**src/rtl/mastermind_round_tracker.sv**
```systemverilog
// mastermind_round_tracker
// Sits after the Mastermind compare datapath. Takes one scored guess per
// result_valid pulse, counts guesses, decides WIN/LOSE, drives the red/white
// result digits and blinks them once the game is over.
// Optional feature macro: MM_HISTORY_EN keeps a per-guess history readable
// through hist_sel. Without it the hist_* outputs are tied to zero.
module mastermind_round_tracker #(
   parameter int MAX_GUESSES = 8,
   parameter int BLINK_DIV   = 25_000_000
) (
   input  logic       clk,
   input  logic       resetn,
   input  logic       new_game,
   input  logic       result_valid,
   input  logic [2:0] red_in,
   input  logic [2:0] white_in,
   input  logic [2:0] hist_sel,
   output logic [1:0] game_state,
   output logic       accept_guess,
   output logic [3:0] guess_count,
   output logic [2:0] disp_red,
   output logic [2:0] disp_white,
   output logic       disp_blank,
   output logic       err_sticky,
   output logic [2:0] hist_red,
   output logic [2:0] hist_white,
   output logic       hist_valid
);

   typedef enum logic [1:0] {
      PLAY = 2'd0,
      WIN  = 2'd1,
      LOSE = 2'd2
   } state_t;

   localparam int CW = $clog2(BLINK_DIV);
   localparam int IW = (MAX_GUESSES > 1) ? $clog2(MAX_GUESSES) : 1;
   localparam logic [3:0]    MAX_CNT    = 4'(MAX_GUESSES);
   localparam logic [CW-1:0] BLINK_LAST = CW'(BLINK_DIV - 1);

   state_t        state;
   state_t        state_next;
   logic [CW-1:0] blink_cnt;
   logic          take;
   logic          bad;

   // A result is usable only if each count and their 4-bit sum stay within 0..4.
   function automatic logic well_formed(input logic [2:0] r, input logic [2:0] w);
      logic [3:0] sum;
      sum = {1'b0, r} + {1'b0, w};
      return (r <= 3'd4) && (w <= 3'd4) && (sum <= 4'd4);
   endfunction

   // new_game drops any same-cycle result; results outside PLAY are ignored.
   assign take = result_valid && !new_game && (state == PLAY) &&  well_formed(red_in, white_in);
   assign bad  = result_valid && !new_game && (state == PLAY) && !well_formed(red_in, white_in);

   assign game_state = state;

   // State register.
   always_ff @(posedge clk) begin
      if (!resetn) state <= PLAY;
      else         state <= state_next;
   end

   // Next-state decision: a 4-red result wins even on the final guess.
   always_comb begin
      state_next = state;
      if (new_game) begin
         state_next = PLAY;
      end else begin
         case (state)
            PLAY: begin
               if (take) begin
                  if (red_in == 3'd4)                       state_next = WIN;
                  else if (guess_count + 4'd1 == MAX_CNT)   state_next = LOSE;
               end
            end
            WIN:     state_next = WIN;
            LOSE:    state_next = LOSE;
            default: state_next = PLAY;
         endcase
      end
   end

   // accept_guess is registered alongside the state it decodes.
   always_ff @(posedge clk) begin
      if (!resetn) accept_guess <= 1'b1;
      else         accept_guess <= (state_next == PLAY);
   end

   // Guess counter, displayed result and malformed-result flag.
   always_ff @(posedge clk) begin
      if (!resetn || new_game) begin
         guess_count <= 4'd0;
         disp_red    <= 3'd0;
         disp_white  <= 3'd0;
         err_sticky  <= 1'b0;
      end else begin
         if (take) begin
            if (guess_count < MAX_CNT) guess_count <= guess_count + 4'd1;
            disp_red   <= red_in;
            disp_white <= white_in;
         end
         if (bad) err_sticky <= 1'b1;
      end
   end

   // Blink divider: idle at zero during PLAY, toggles disp_blank on every wrap.
   always_ff @(posedge clk) begin
      if (!resetn || new_game || (state == PLAY)) begin
         blink_cnt  <= '0;
         disp_blank <= 1'b0;
      end else if (blink_cnt == BLINK_LAST) begin
         blink_cnt  <= '0;
         disp_blank <= ~disp_blank;
      end else begin
         blink_cnt  <= blink_cnt + 1'b1;
      end
   end

`ifdef MM_HISTORY_EN
   logic [5:0]             hist_mem [MAX_GUESSES];
   logic [MAX_GUESSES-1:0] hist_vld;
   logic [IW-1:0]          wr_idx;
   logic [IW-1:0]          rd_idx;

   // guess_count is always below MAX_GUESSES while a result is taken.
   assign wr_idx = guess_count[IW-1:0];
   assign rd_idx = hist_sel[IW-1:0];

   // Valid bits are cleared at the start of every game.
   always_ff @(posedge clk) begin
      if (!resetn || new_game) hist_vld <= '0;
      else if (take)           hist_vld[wr_idx] <= 1'b1;
   end

   // Entry payload needs no reset; the valid bit qualifies it.
   always_ff @(posedge clk) begin
      if (take) hist_mem[wr_idx] <= {red_in, white_in};
   end

   // Combinational read; unwritten or out-of-range entries read as zero.
   always_comb begin
      hist_valid = 1'b0;
      hist_red   = 3'd0;
      hist_white = 3'd0;
      if (int'(hist_sel) < MAX_GUESSES) begin
         hist_valid = hist_vld[rd_idx];
         if (hist_vld[rd_idx]) begin
            hist_red   = hist_mem[rd_idx][5:3];
            hist_white = hist_mem[rd_idx][2:0];
         end
      end
   end
`else
   logic unused_hist_sel;

   assign unused_hist_sel = ^hist_sel;
   assign hist_valid      = 1'b0;
   assign hist_red        = 3'd0;
   assign hist_white      = 3'd0;
`endif

endmodule

```
**config.mk**
```make
export PLATFORM = asap7
export DESIGN_NAME = mastermind_round_tracker
export DESIGN_NICKNAME = d
export VERILOG_FILES = /design/src/rtl/mastermind_round_tracker.sv
export SDC_FILE = /design/constraint.sdc
export NUM_CORES = 1
export LEC_CHECK = 0
export BUFFER_PORTS_ARGS = -buffer_cell BUFx2_ASAP7_75t_R
export CAP_MARGIN = 40
export CORE_MARGIN = 0.75
export CORE_UTILIZATION = 35
export CORNER = WC
export CTS_CLUSTER_SIZE = 28
export DETAILED_ROUTE_END_ITERATION = 12
export GPL_ROUTABILITY_DRIVEN = 0
export PLACE_DENSITY = 0.54
export SLEW_MARGIN = 0
export SYNTH_ARGS = -nofsm -noshare
export SYNTH_HDL_FRONTEND = slang
export SYNTH_SLANG_ARGS = --single-unit
export TNS_END_PERCENT = 100
```
**constraint.sdc**
```tcl
# times in ps, capacitances in fF
create_clock -name clk -period 820 [get_ports clk]
set_input_delay 246 -clock clk [delete_from_list [all_inputs] [get_ports clk]]
set_output_delay 246 -clock clk [all_outputs]
set_load 3 [all_outputs]
```
After elaboration in Yosys (flattened, before gate mapping)
Cells that the tools add are included.
{"block": "totals", "reg_bits": 40, "in_bits": 13, "word_cells": 41}
{"block": "op_classes", "addsub": 3, "order_cmp": 4, "eq_ne": 5, "n_mux": 5, "bitwise": 1, "reduce_logical": 15}
{"cell": "25-bit by 1-bit adder with 25-bit output, second input constant", "n": 1}
{"cell": "25-bit == test, second input constant", "n": 1}
{"cell": "2-bit two-way mux", "n": 4}
{"cell": "3-bit less-or-equal comparator, second input constant", "n": 2}
{"cell": "1-bit logical AND", "n": 6}
{"cell": "2-bit case mux with 3 select lines", "n": 1}
{"cell": "3-bit by 3-bit adder with 4-bit output", "n": 1}
{"cell": "4-bit by 1-bit adder with 4-bit output, second input constant", "n": 1}
{"cell": "4-bit == test, second input constant", "n": 1}
{"cell": "4-bit by 3-bit less-or-equal comparator with 1-bit output, second input constant", "n": 1}
{"cell": "2-bit logical NOT", "n": 2}
{"cell": "4-bit less-than comparator, second input constant", "n": 1}
{"cell": "3-bit == test, second input constant", "n": 1}
{"cell": "1-bit logical NOT", "n": 3}
{"cell": "2-bit by 1-bit == test with 1-bit output, second input constant", "n": 1}
{"cell": "2-bit == test, second input constant", "n": 1}
{"cell": "1-bit logical OR", "n": 2}
{"cell": "2-bit AND reduction", "n": 1}
{"cell": "2-bit OR reduction", "n": 1}
{"cell": "1-bit NOT", "n": 1}

Logic depth before layout (Yosys ltp)
Gate-level depths: netlist of run 1.
{"block": "depth", "ltp_word": 8, "mapped_depth": 7}

Least setup slack after synthesis of run 1
OpenSTA, ideal clock, no wires.
{"block": "synth_path", "kind": "in2reg", "startpoint": "input red_in[0]", "endpoint": "register accept_guess", "setup_time_ps": 8.5, "arrival_ps": 551.3, "setup_slack_ps": 260.3, "path_stages": 6, "n_path_buf": 1, "cell_sequence": "OR3x1 > OA22x2 > AO21x1 > OR5x1 > OA211x2 > BUFx2"}
{"block": "synth_via", "elab_chain_cells": 8}
{"item": "from (decl)", "line": "15", "text": "input logic [2:0] red_in,"}
{"item": "3-bit by 3-bit adder with 4-bit output / 3-bit less-or-equal comparator (equally long branches)", "line": "50, 51"}
{"item": "4-bit by 3-bit less-or-equal comparator with 1-bit output / 1-bit logical AND (equally long branches)", "line": "51", "text": "return (r <= 3'd4) && (w <= 3'd4) && (sum <= 4'd4);"}
{"item": "1-bit logical AND", "line": "51"}
{"item": "1-bit logical AND", "line": "55", "text": "assign take = result_valid && !new_game && (state == PLAY) && well_formed(red_in, white_in);"}
{"item": "2-bit two-way mux *", "line": "74", "text": "if (take) begin"}
{"item": "2-bit case mux with 3 select lines *", "line": "72", "text": "case (state)"}
{"item": "2-bit two-way mux *", "line": "69", "text": "if (new_game) begin"}
{"item": "2-bit logical NOT *", "line": "89", "text": "else accept_guess <= (state_next == PLAY);"}
{"item": "to (signal assigned)", "line": "89"}
{"item": "to (decl)", "line": "19", "text": "output logic accept_guess,"}
Every way passes the cells marked *; elsewhere a longest branch is shown, timed or not.
A chain may end at the register's enable or synchronous reset.

Worst setup path in the final report of run 1
{"block": "layout_path", "startpoint": "register state[1], in the netlist game_state[1]", "endpoint": "output game_state[1]"}
{"item": "from (decl)", "line": "41", "text": "state_t state;"}
{"item": "from (signal assigned)", "line": "63", "text": "else state <= state_next;"}
{"item": "to (decl)", "line": "18", "text": "output logic [1:0] game_state,"}
No word-level cell between the ends.

==> results of run 1 <==
state kept, by name, summed over array words and instances, names as in the netlist:
register,cells
blink_cnt,25
guess_count,4
disp_red,3
disp_white,3
game_state,2
accept_guess,1
disp_blank,1
err_sticky,1
power groups by stage:
stage	combinational [uW]	sequential [uW]	clock [uW]
finish	4.36	45.6	23.8
global route	4.60	45.6	25.9
CTS	4.36	45.6	24.1
detailed placement	4.35	47.6	0
global placement	4.34	47.6	0
floorplan	3.65	47.6	0
worst paths after layout:
check                                    start             end  slack, ps  cells past startpoint
worst max-delay path             game_state[1]   game_state[1]        309                      2
worst min-delay path            guess_count[3]  guess_count[3]         80                      1
worst max register to register    blink_cnt[0]   blink_cnt[21]        311                      5
worst min register to register  guess_count[3]  guess_count[3]         80                      1
per-stage QoR:
step	setup slack, ps	hold WS [ps]	cells
6_report	309	80.0	297
4_1_cts	306	80.6	297
2_1_floorplan	260	78.1	225
3_3_place_gp	244	80.5	290
3_5_place_dp	244	81.1	290
5_1_grt	290	84.8	297
synthesized netlist by cell type (all sizes together), types with 4 or more instances:
cell type / count
AND2: 8
AND3: 25
BUF: 23
DFFHQN: 40
INV: 28
NAND2: 20
OA211: 11
OAI21: 12
OR2: 7
OR3: 10
OR4: 9
OR5: 7
XNOR2: 4
kinds of logic after synthesis:
family,after synthesis
and+or+nand+nor,89
buffers and inverters,51
DFF,40
AOI/OAI and AO/OA,31
xor gates and xnor gates,7
other,1
area by class of cell:
class	instances	area, sq um
flip-flops and latches	40	11.7
fillers	385	46.5
multi-input cells	127	13.0
well taps	64	1.87
tie cells	7	0.306
clock buffers	7	0.642
inverters	28	1.22
repair buffers	24	1.75
metal layers:
| layer | GRT usage, % | vias up | share of wire (%) |
|---|---|---|---|
| M7 | 0 | - | 0 |
| M6 | 0 | 0 | 0 |
| M5 | 1.89 | 0 | 3.1 |
| M4 | 2.22 | 21 | 6.6 |
| M3 | 8.43 | 69 | 43 |
| M2 | 12.2 | 967 | 47 |
| M1 | - | 750 | - |
==> impl_metrics.env, run 1 <==
export IMPL_seq_area_frac_synth_pct=41.8
export IMPL_drt_initial_drc_count=37
export IMPL_diodes=0
export IMPL_final_common_cell="DFFHQNx1"
export IMPL_p_comb_share_pct=5.9
export IMPL_worstSetupStartpointType="flip-flop"
export IMPL_slowest_delay_ps=123
export IMPL_area_growth_pct=9.36
export IMPL_wire_per_inst_microns=1.43
export IMPL_path_max_fanout=7
export IMPL_initial_core_util_pct=36.2
export IMPL_swShare_pct=22.5
export IMPL_post_synth_fa_ha_maj_area_fraction_pct=0
export IMPL_dieWidth_microns=10.4
export IMPL_setup_tns_ps=0
export IMPL_clock_sinks=40
export IMPL_grt_max_degree=26
export IMPL_fin_nets=246
export IMPL_critPathTopFamily="flip-flops"
export IMPL_cp_required_ps=574
export IMPL_synth_cells=219
export IMPL_p_leak_uw=0.381
export IMPL_synth_area_leaders="DFFHQNx1 (42%), AND3x1 (7.2%), NAND2x1 (6.3%), OAI21x1 (5.0%), BUFx2 (5.0%)"
export IMPL_insertion_delay_ps=80
export IMPL_ys_warnings_count=1
export IMPL_placed_cell_area_sq_um=29.9
export IMPL_root_buffer="BUFx2"
export IMPL_crit_path_cell_trace="INVx1 > BUFx2"
export IMPL_avgViaCountPerCell=6.08
export IMPL_hold_path_class="reg -> reg"
export IMPL_p_int_uw=56.8
export IMPL_postCtsSetupBuffers=0
export IMPL_totalPowerFinal_uw=73.7
export IMPL_timing_slew_headroom_pct=47.3
export IMPL_grt_pass1_vias=1655
export IMPL_routed_wl_microns=424
export IMPL_skew_ps=10.2
export IMPL_cts_hold_buf=0
export IMPL_path_class="reg -> out"
export IMPL_synthSimpleGateAreaFrac_pct=30.0
export IMPL_async_reset_ff_share_pct=0
export IMPL_p_clk_share_pct=32.2
export IMPL_grt_pass1_wl_microns=715
export IMPL_yosysTopAreaCellShare_pct=41.8
export IMPL_final_cell_mix="DFFHQNx1 (40), BUFx2 (30), INVx1 (28), AND3x1 (23), NAND2x1 (20)"
export IMPL_pwr_share_seq_pct=61.9
export IMPL_vias=1807
export IMPL_clockBufferDepth=2
export IMPL_synth_flop_cell="DFFHQNx1"
export IMPL_post_route_min_period_ps=511
export IMPL_ys_ff_latch=40
export IMPL_m4_wirelength_microns=28
export IMPL_p_per_area_mw_per_mm2=2420
export IMPL_p_sw_uw=16.6
export IMPL_cp_slowest_cell="DFFHQNx1"
export IMPL_end_kind="primary output"
export IMPL_cts_tree="built"
export IMPL_core_area_sq_um=77.0
export IMPL_hold_viol_final=0
export IMPL_numCtsBuffers=5
export IMPL_path_clk_slew_ps=57
export IMPL_status="finished, final reports clean"
export IMPL_drive_gt1_share_pct=32.6
export IMPL_fin_util_pct=39.6
export IMPL_hpwl_microns=308
export IMPL_wl_m3_microns=182
export IMPL_syn_area_per_cell_sq_um=0.127
export IMPL_die_area_sq_um=109
export IMPL_maxCapViolCount=0
export IMPL_placement_rows=32
export IMPL_fp_dieH_microns=10.4
export IMPL_grt_usage_pct=5.01
export IMPL_antenna_left=0
export IMPL_worst_path_buf_inv=2
export IMPL_cts_repair_resized=0
export IMPL_finalCritPeriodShare_pct=62.4
export IMPL_synth_comb_area_leader="simple AND/OR/NAND/NOR gates"
export IMPL_yosys_area_top_type="DFFHQNx1"
export IMPL_synth_compound_area_share_pct=12.8
export IMPL_peakVddDrop_v=0.000574
export IMPL_drt_pass1_iter_count=4
export IMPL_drc=0
export IMPL_ys_types=29
export IMPL_rsz0062_at_grt="false"
export IMPL_fmax_mhz=1960
export IMPL_syn_area_sq_um=27.9
export IMPL_wl_m2_microns=199
export IMPL_maxSlewViolCount=0
export IMPL_grt_overflow=0
export IMPL_synth_xor_area_share_pct=4.03
export IMPL_boundaryPins=35
export IMPL_setup_violations=0
export IMPL_finish_instance_area_sq_um=30.5
export IMPL_cp_arrival_ps=265
export IMPL_h_tree_depth=2
export IMPL_portBuffers=24
export IMPL_worstMarginPinSlew_ps=169
Note: power is estimated with default switching activity, not from simulation.
==> inputs of run 2 (changes only) <==
==> constraint.sdc (replaced) <==
# times in ps, capacitances in fF
create_clock -name clk -period 500 [get_ports clk]
set_input_delay 150 -clock clk [delete_from_list [all_inputs] [get_ports clk]]
set_output_delay 150 -clock clk [all_outputs]
set_load 3 [all_outputs]
==> impl_metrics.env, run 2 (synthesized netlist as in run 1, its figures left out) <==
export IMPL_finalCritPeriodShare_pct=95.7
export IMPL_hpwl_microns=326
export IMPL_critPathTopFamily="simple AND/OR/NAND/NOR gates"
export IMPL_grt_use_m2_pct=12.8
export IMPL_largest_register_ffs=25
export IMPL_drive_gt1_share_pct=36.2
export IMPL_clock_sinks=40
export IMPL_fin_nets=258
export IMPL_maxSlewViolCount=0
export IMPL_wire_per_inst_microns=1.38
export IMPL_grt_pass1_vias=1784
export IMPL_grt_overflow=0
export IMPL_top_register="blink_cnt"
export IMPL_rsz0062_at_grt="false"
export IMPL_numCtsBuffers=5
export IMPL_cp_required_ps=560
export IMPL_worst_path_buf_inv=0
export IMPL_grt_usage_pct=5.23
export IMPL_slowest_delay_ps=117
export IMPL_skew_ps=9.52
export IMPL_h_tree_depth=2
export IMPL_fmax_mhz=2090
export IMPL_cts_tree="built"
export IMPL_post_route_min_period_ps=478
export IMPL_cts_hold_buf=0
export IMPL_drt_initial_drc_count=34
export IMPL_p_per_area_mw_per_mm2=4340
export IMPL_path_class="reg -> reg"
export IMPL_drt_pass1_iter_count=2
export IMPL_drc=0
export IMPL_end_kind="flip-flop"
export IMPL_cts_repair_resized=0
export IMPL_insertion_delay_ps=83
export IMPL_setup_tns_ps=0
export IMPL_timing_slew_headroom_pct=46.0
export IMPL_vias=1805
export IMPL_hold_path_class="reg -> reg"
export IMPL_area_growth_pct=14.3
export IMPL_path_clk_slew_ps=64
export IMPL_maxCapViolCount=0
export IMPL_cp_slowest_cell="OR5x1"
export IMPL_routed_wl_microns=429
export IMPL_postCtsSetupBuffers=0
export IMPL_diodes=0
export IMPL_crit_path_cell_trace="OR5x2 > OR5x1 > OR4x1 > NAND2x1 > AND3x1"
export IMPL_totalPowerFinal_uw=138
export IMPL_grt_pass1_wl_microns=758
export IMPL_fp_dieH_microns=10.4
export IMPL_core_area_sq_um=77.0
export IMPL_portBuffers=24
export IMPL_grt_max_degree=18
export IMPL_grt_use_m3_pct=9.17
export IMPL_final_cell_mix="DFFHQNx1 (40), BUFx2 (40), INVx1 (28), AND3x1 (23), NAND2x1 (20)"
export IMPL_placement_rows=32
export IMPL_peakVddDrop_v=0.00145
export IMPL_antenna_left=0
export IMPL_worst_slack_ps=21.6
export IMPL_worstSetupStartpointType="flip-flop"
export IMPL_initial_core_util_pct=36.2
export IMPL_avgViaCountPerCell=5.82
export IMPL_reg_top3="blink_cnt (25), guess_count (4)"
export IMPL_p_leak_uw=0.415
export IMPL_busiest_layer="M2"
export IMPL_post_place_ws_ps=30.7
export IMPL_use_m4_pct=2.14
export IMPL_worstMarginPinSlew_ps=173
export IMPL_clockBufferDepth=2
export IMPL_hold_viol_final=0
export IMPL_dieWidth_microns=10.4
export IMPL_status="finished, final reports clean"
export IMPL_cp_arrival_ps=538
export IMPL_fin_util_pct=41.4
export IMPL_die_area_sq_um=109
export IMPL_num_fill_cells=406
export IMPL_root_buffer="BUFx2"
export IMPL_path_max_fanout=9
export IMPL_boundaryPins=35
export IMPL_setup_violations=0
==> run 2: area by class of cell <==
cell class	instances	area (sq um)	area share, %
multi-input combinational	127	13.0	40.9
sequential	40	11.7	36.6
timing repair buffer	36	2.70	8.46
tap	64	1.87	5.85
inverter	28	1.22	3.84
clock buffer	7	1.01	3.16
tie	7	0.306	0.960
clock inverter	1	0.0729	0.229
==> run 2: worst paths after layout <==
| path | from | end | slack [ps] | cells past startpoint |
|---|---|---|---|---|
| worst min register to register | guess_count[3] | guess_count[3] | 79 | 1 |
| worst max-delay path | blink_cnt[3] | blink_cnt[17] | 22 | 5 |
| worst max register to register | blink_cnt[3] | blink_cnt[17] | 22 | 5 |
| worst min-delay path | guess_count[3] | guess_count[3] | 79 | 1 |
==> run 2: per-stage QoR <==
stage | area [sq um] | hold slack [ps] | std cells
after floorplan | 28.2 | 78.1 | 225
after global placement | 30.8 | 81.0 | 302
after detailed placement | 30.8 | 81.6 | 302
after CTS | 31.9 | 80.6 | 310
after global routing | 31.9 | 83.9 | 310
final | 31.9 | 79.3 | 310
==> run 2: power by group <==
group | total, uW | switching, uW | internal, uW
sequential | 74.8 | 0.201 | 74.5
combinational | 7.10 | 4.10 | 2.70
clock | 56.5 | 25.5 | 31.0
==> run 2: metal layers <==
layer / wire length (microns) / up-vias / part of all wire [%]
M7: 0 / - / 0
M6: 0 / 0 / 0
M5: 9 / 0 / 2.1
M4: 28 / 21 / 6.5
M3: 188 / 66 / 44
M2: 203 / 943 / 47
M1: - / 775 / -
==> inputs of run 3 (changes only) <==
--- a/config.mk
+++ b/config.mk
@@ -5,7 +5,7 @@
 export SDC_FILE = /design/constraint.sdc
 export NUM_CORES = 1
 export LEC_CHECK = 0
-export BUFFER_PORTS_ARGS = -buffer_cell BUFx2_ASAP7_75t_R
+export BUFFER_PORTS_ARGS = -buffer_cell BUFx4_ASAP7_75t_R
 export CAP_MARGIN = 40
 export CORE_MARGIN = 0.75
 export CORE_UTILIZATION = 35
==> impl_metrics.env, run 3 (synthesized netlist as in run 1, its figures left out) <==
export IMPL_die_area_sq_um=109
export IMPL_routed_wl_microns=438
export IMPL_num_fill_cells=393
export IMPL_diodes=0
export IMPL_drive_gt1_share_pct=37.2
export IMPL_hold_path_class="reg -> reg"
export IMPL_root_buffer="BUFx2"
export IMPL_grt_pass1_wl_microns=730
export IMPL_clock_sinks=40
export IMPL_numCtsBuffers=5
export IMPL_cp_slowest_cell="OR5x1"
export IMPL_cts_hold_buf=0
export IMPL_grt_overflow=0
export IMPL_core_area_sq_um=77.0
export IMPL_setup_tns_ps=0
export IMPL_grt_pass1_vias=1744
export IMPL_maxSlewViolCount=0
export IMPL_area_growth_pct=16.6
export IMPL_cts_tree="built"
export IMPL_hold_viol_final=0
export IMPL_final_common_cell="DFFHQNx1"
export IMPL_peakVddDrop_v=0.000913
export IMPL_post_place_ws_ps=22.1
export IMPL_p_per_area_mw_per_mm2=3730
export IMPL_drc=0
export IMPL_post_route_min_period_ps=486
export IMPL_slowest_delay_ps=118
export IMPL_worstMarginPinSlew_ps=168
export IMPL_maxCapViolCount=0
export IMPL_fin_nets=263
export IMPL_fin_util_pct=42.3
export IMPL_end_kind="flip-flop"
export IMPL_grt_max_degree=14
export IMPL_worst_slack_ps=13.9
export IMPL_status="finished, final reports clean"
export IMPL_avgViaCountPerCell=5.81
export IMPL_hpwl_microns=332
export IMPL_p_leak_uw=0.447
export IMPL_path_max_fanout=9
export IMPL_placement_rows=32
export IMPL_vias=1825
export IMPL_drt_initial_drc_count=41
export IMPL_largest_register_ffs=25
export IMPL_cp_required_ps=558
export IMPL_crit_path_cell_trace="OR5x2 > OR5x1 > OR4x1 > OAI21x1 > OA211x2"
export IMPL_timing_slew_headroom_pct=47.4
export IMPL_grt_usage_pct=5.09
export IMPL_rsz0062_at_grt="false"
export IMPL_cts_repair_resized=0
export IMPL_final_cell_mix="DFFHQNx1 (40), INVx1 (28), BUFx4 (24), AND3x1 (23), BUFx2 (21)"
export IMPL_insertion_delay_ps=78
export IMPL_setup_violations=0
export IMPL_fmax_mhz=2060
export IMPL_path_class="reg -> reg"
export IMPL_boundaryPins=35
export IMPL_drt_pass1_iter_count=3
export IMPL_initial_core_util_pct=36.2
export IMPL_clockBufferDepth=2
export IMPL_skew_ps=8.93
export IMPL_h_tree_depth=2
export IMPL_wire_per_inst_microns=1.39
export IMPL_reg_top3="blink_cnt (25), guess_count (4)"
export IMPL_cp_arrival_ps=544
export IMPL_finalCritPeriodShare_pct=97.2
export IMPL_top_register="blink_cnt"
export IMPL_portBuffers=24
export IMPL_path_clk_slew_ps=55
export IMPL_postCtsSetupBuffers=0
export IMPL_worstSetupStartpointType="flip-flop"
export IMPL_dieWidth_microns=10.4
export IMPL_fp_dieH_microns=10.4
export IMPL_antenna_left=0
run 3: cell count changes in the layout (fill, tap and decap cells not counted), sizes merged:
cell  before  now
BUF       43   48
INV       29   28
run 3: final timing paths:
check,end,startpoint,cells past startpoint,slack [ps]
setup / recovery,blink_cnt[21],blink_cnt[4],5,14
hold / removal,guess_count[3],guess_count[3],1,80
hold reg to reg,guess_count[3],guess_count[3],1,80
setup reg to reg,blink_cnt[21],blink_cnt[4],5,14
run 3: worst max-delay path: cells and delay by family (launching register included):
family | cells | cell delay, ps
AOI/OAI and AO/OA | 2 | 63
DFF | 1 | 95
and+or+nand+nor | 3 | 306
run 3: area by class of cell:
cell class	count	area (sq um)	share of cell area (%)
inverter	28	1.22	3.77
clock buffer	7	0.642	1.97
tap	64	1.87	5.74
sequential	40	11.7	35.9
multi-input combinational	127	13.0	40.1
tie	7	0.306	0.941
timing repair buffer	41	3.78	11.6
run 3: per-layer routing:
layer / routed length, microns / GRT usage, % / vias to the layer above
M1: - / - / 784
M2: 203 / 12.5 / 953
M3: 194 / 8.91 / 67
M4: 25 / 1.92 / 21
M5: 14 / 1.70 / 0
M6: 0 / 0 / 0
M7: 0 / 0 / -
run 3: where the power goes:
part | total [uW] | switching, uW | leakage, uW | internal (uW)
clock network | 38.8 | 22.7 | 0.00990 | 16.1
logic | 7.92 | 4.12 | 0.336 | 3.47
registers | 74.7 | 0.200 | 0.101 | 74.4
run 3: per-stage QoR:
stage / cell area (sq um) / total power (uW) / hold slack [ps] / cells
4_1_cts: 32.5 / 123 / 80.1 / 314
3_3_place_gp: 31.9 / 85.9 / 80.6 / 307
5_1_grt: 32.5 / 126 / 83.2 / 314
6_report: 32.5 / 121 / 80.1 / 314
2_1_floorplan: 28.2 / 83.8 / 78.1 / 225
3_5_place_dp: 31.9 / 85.9 / 80.8 / 307
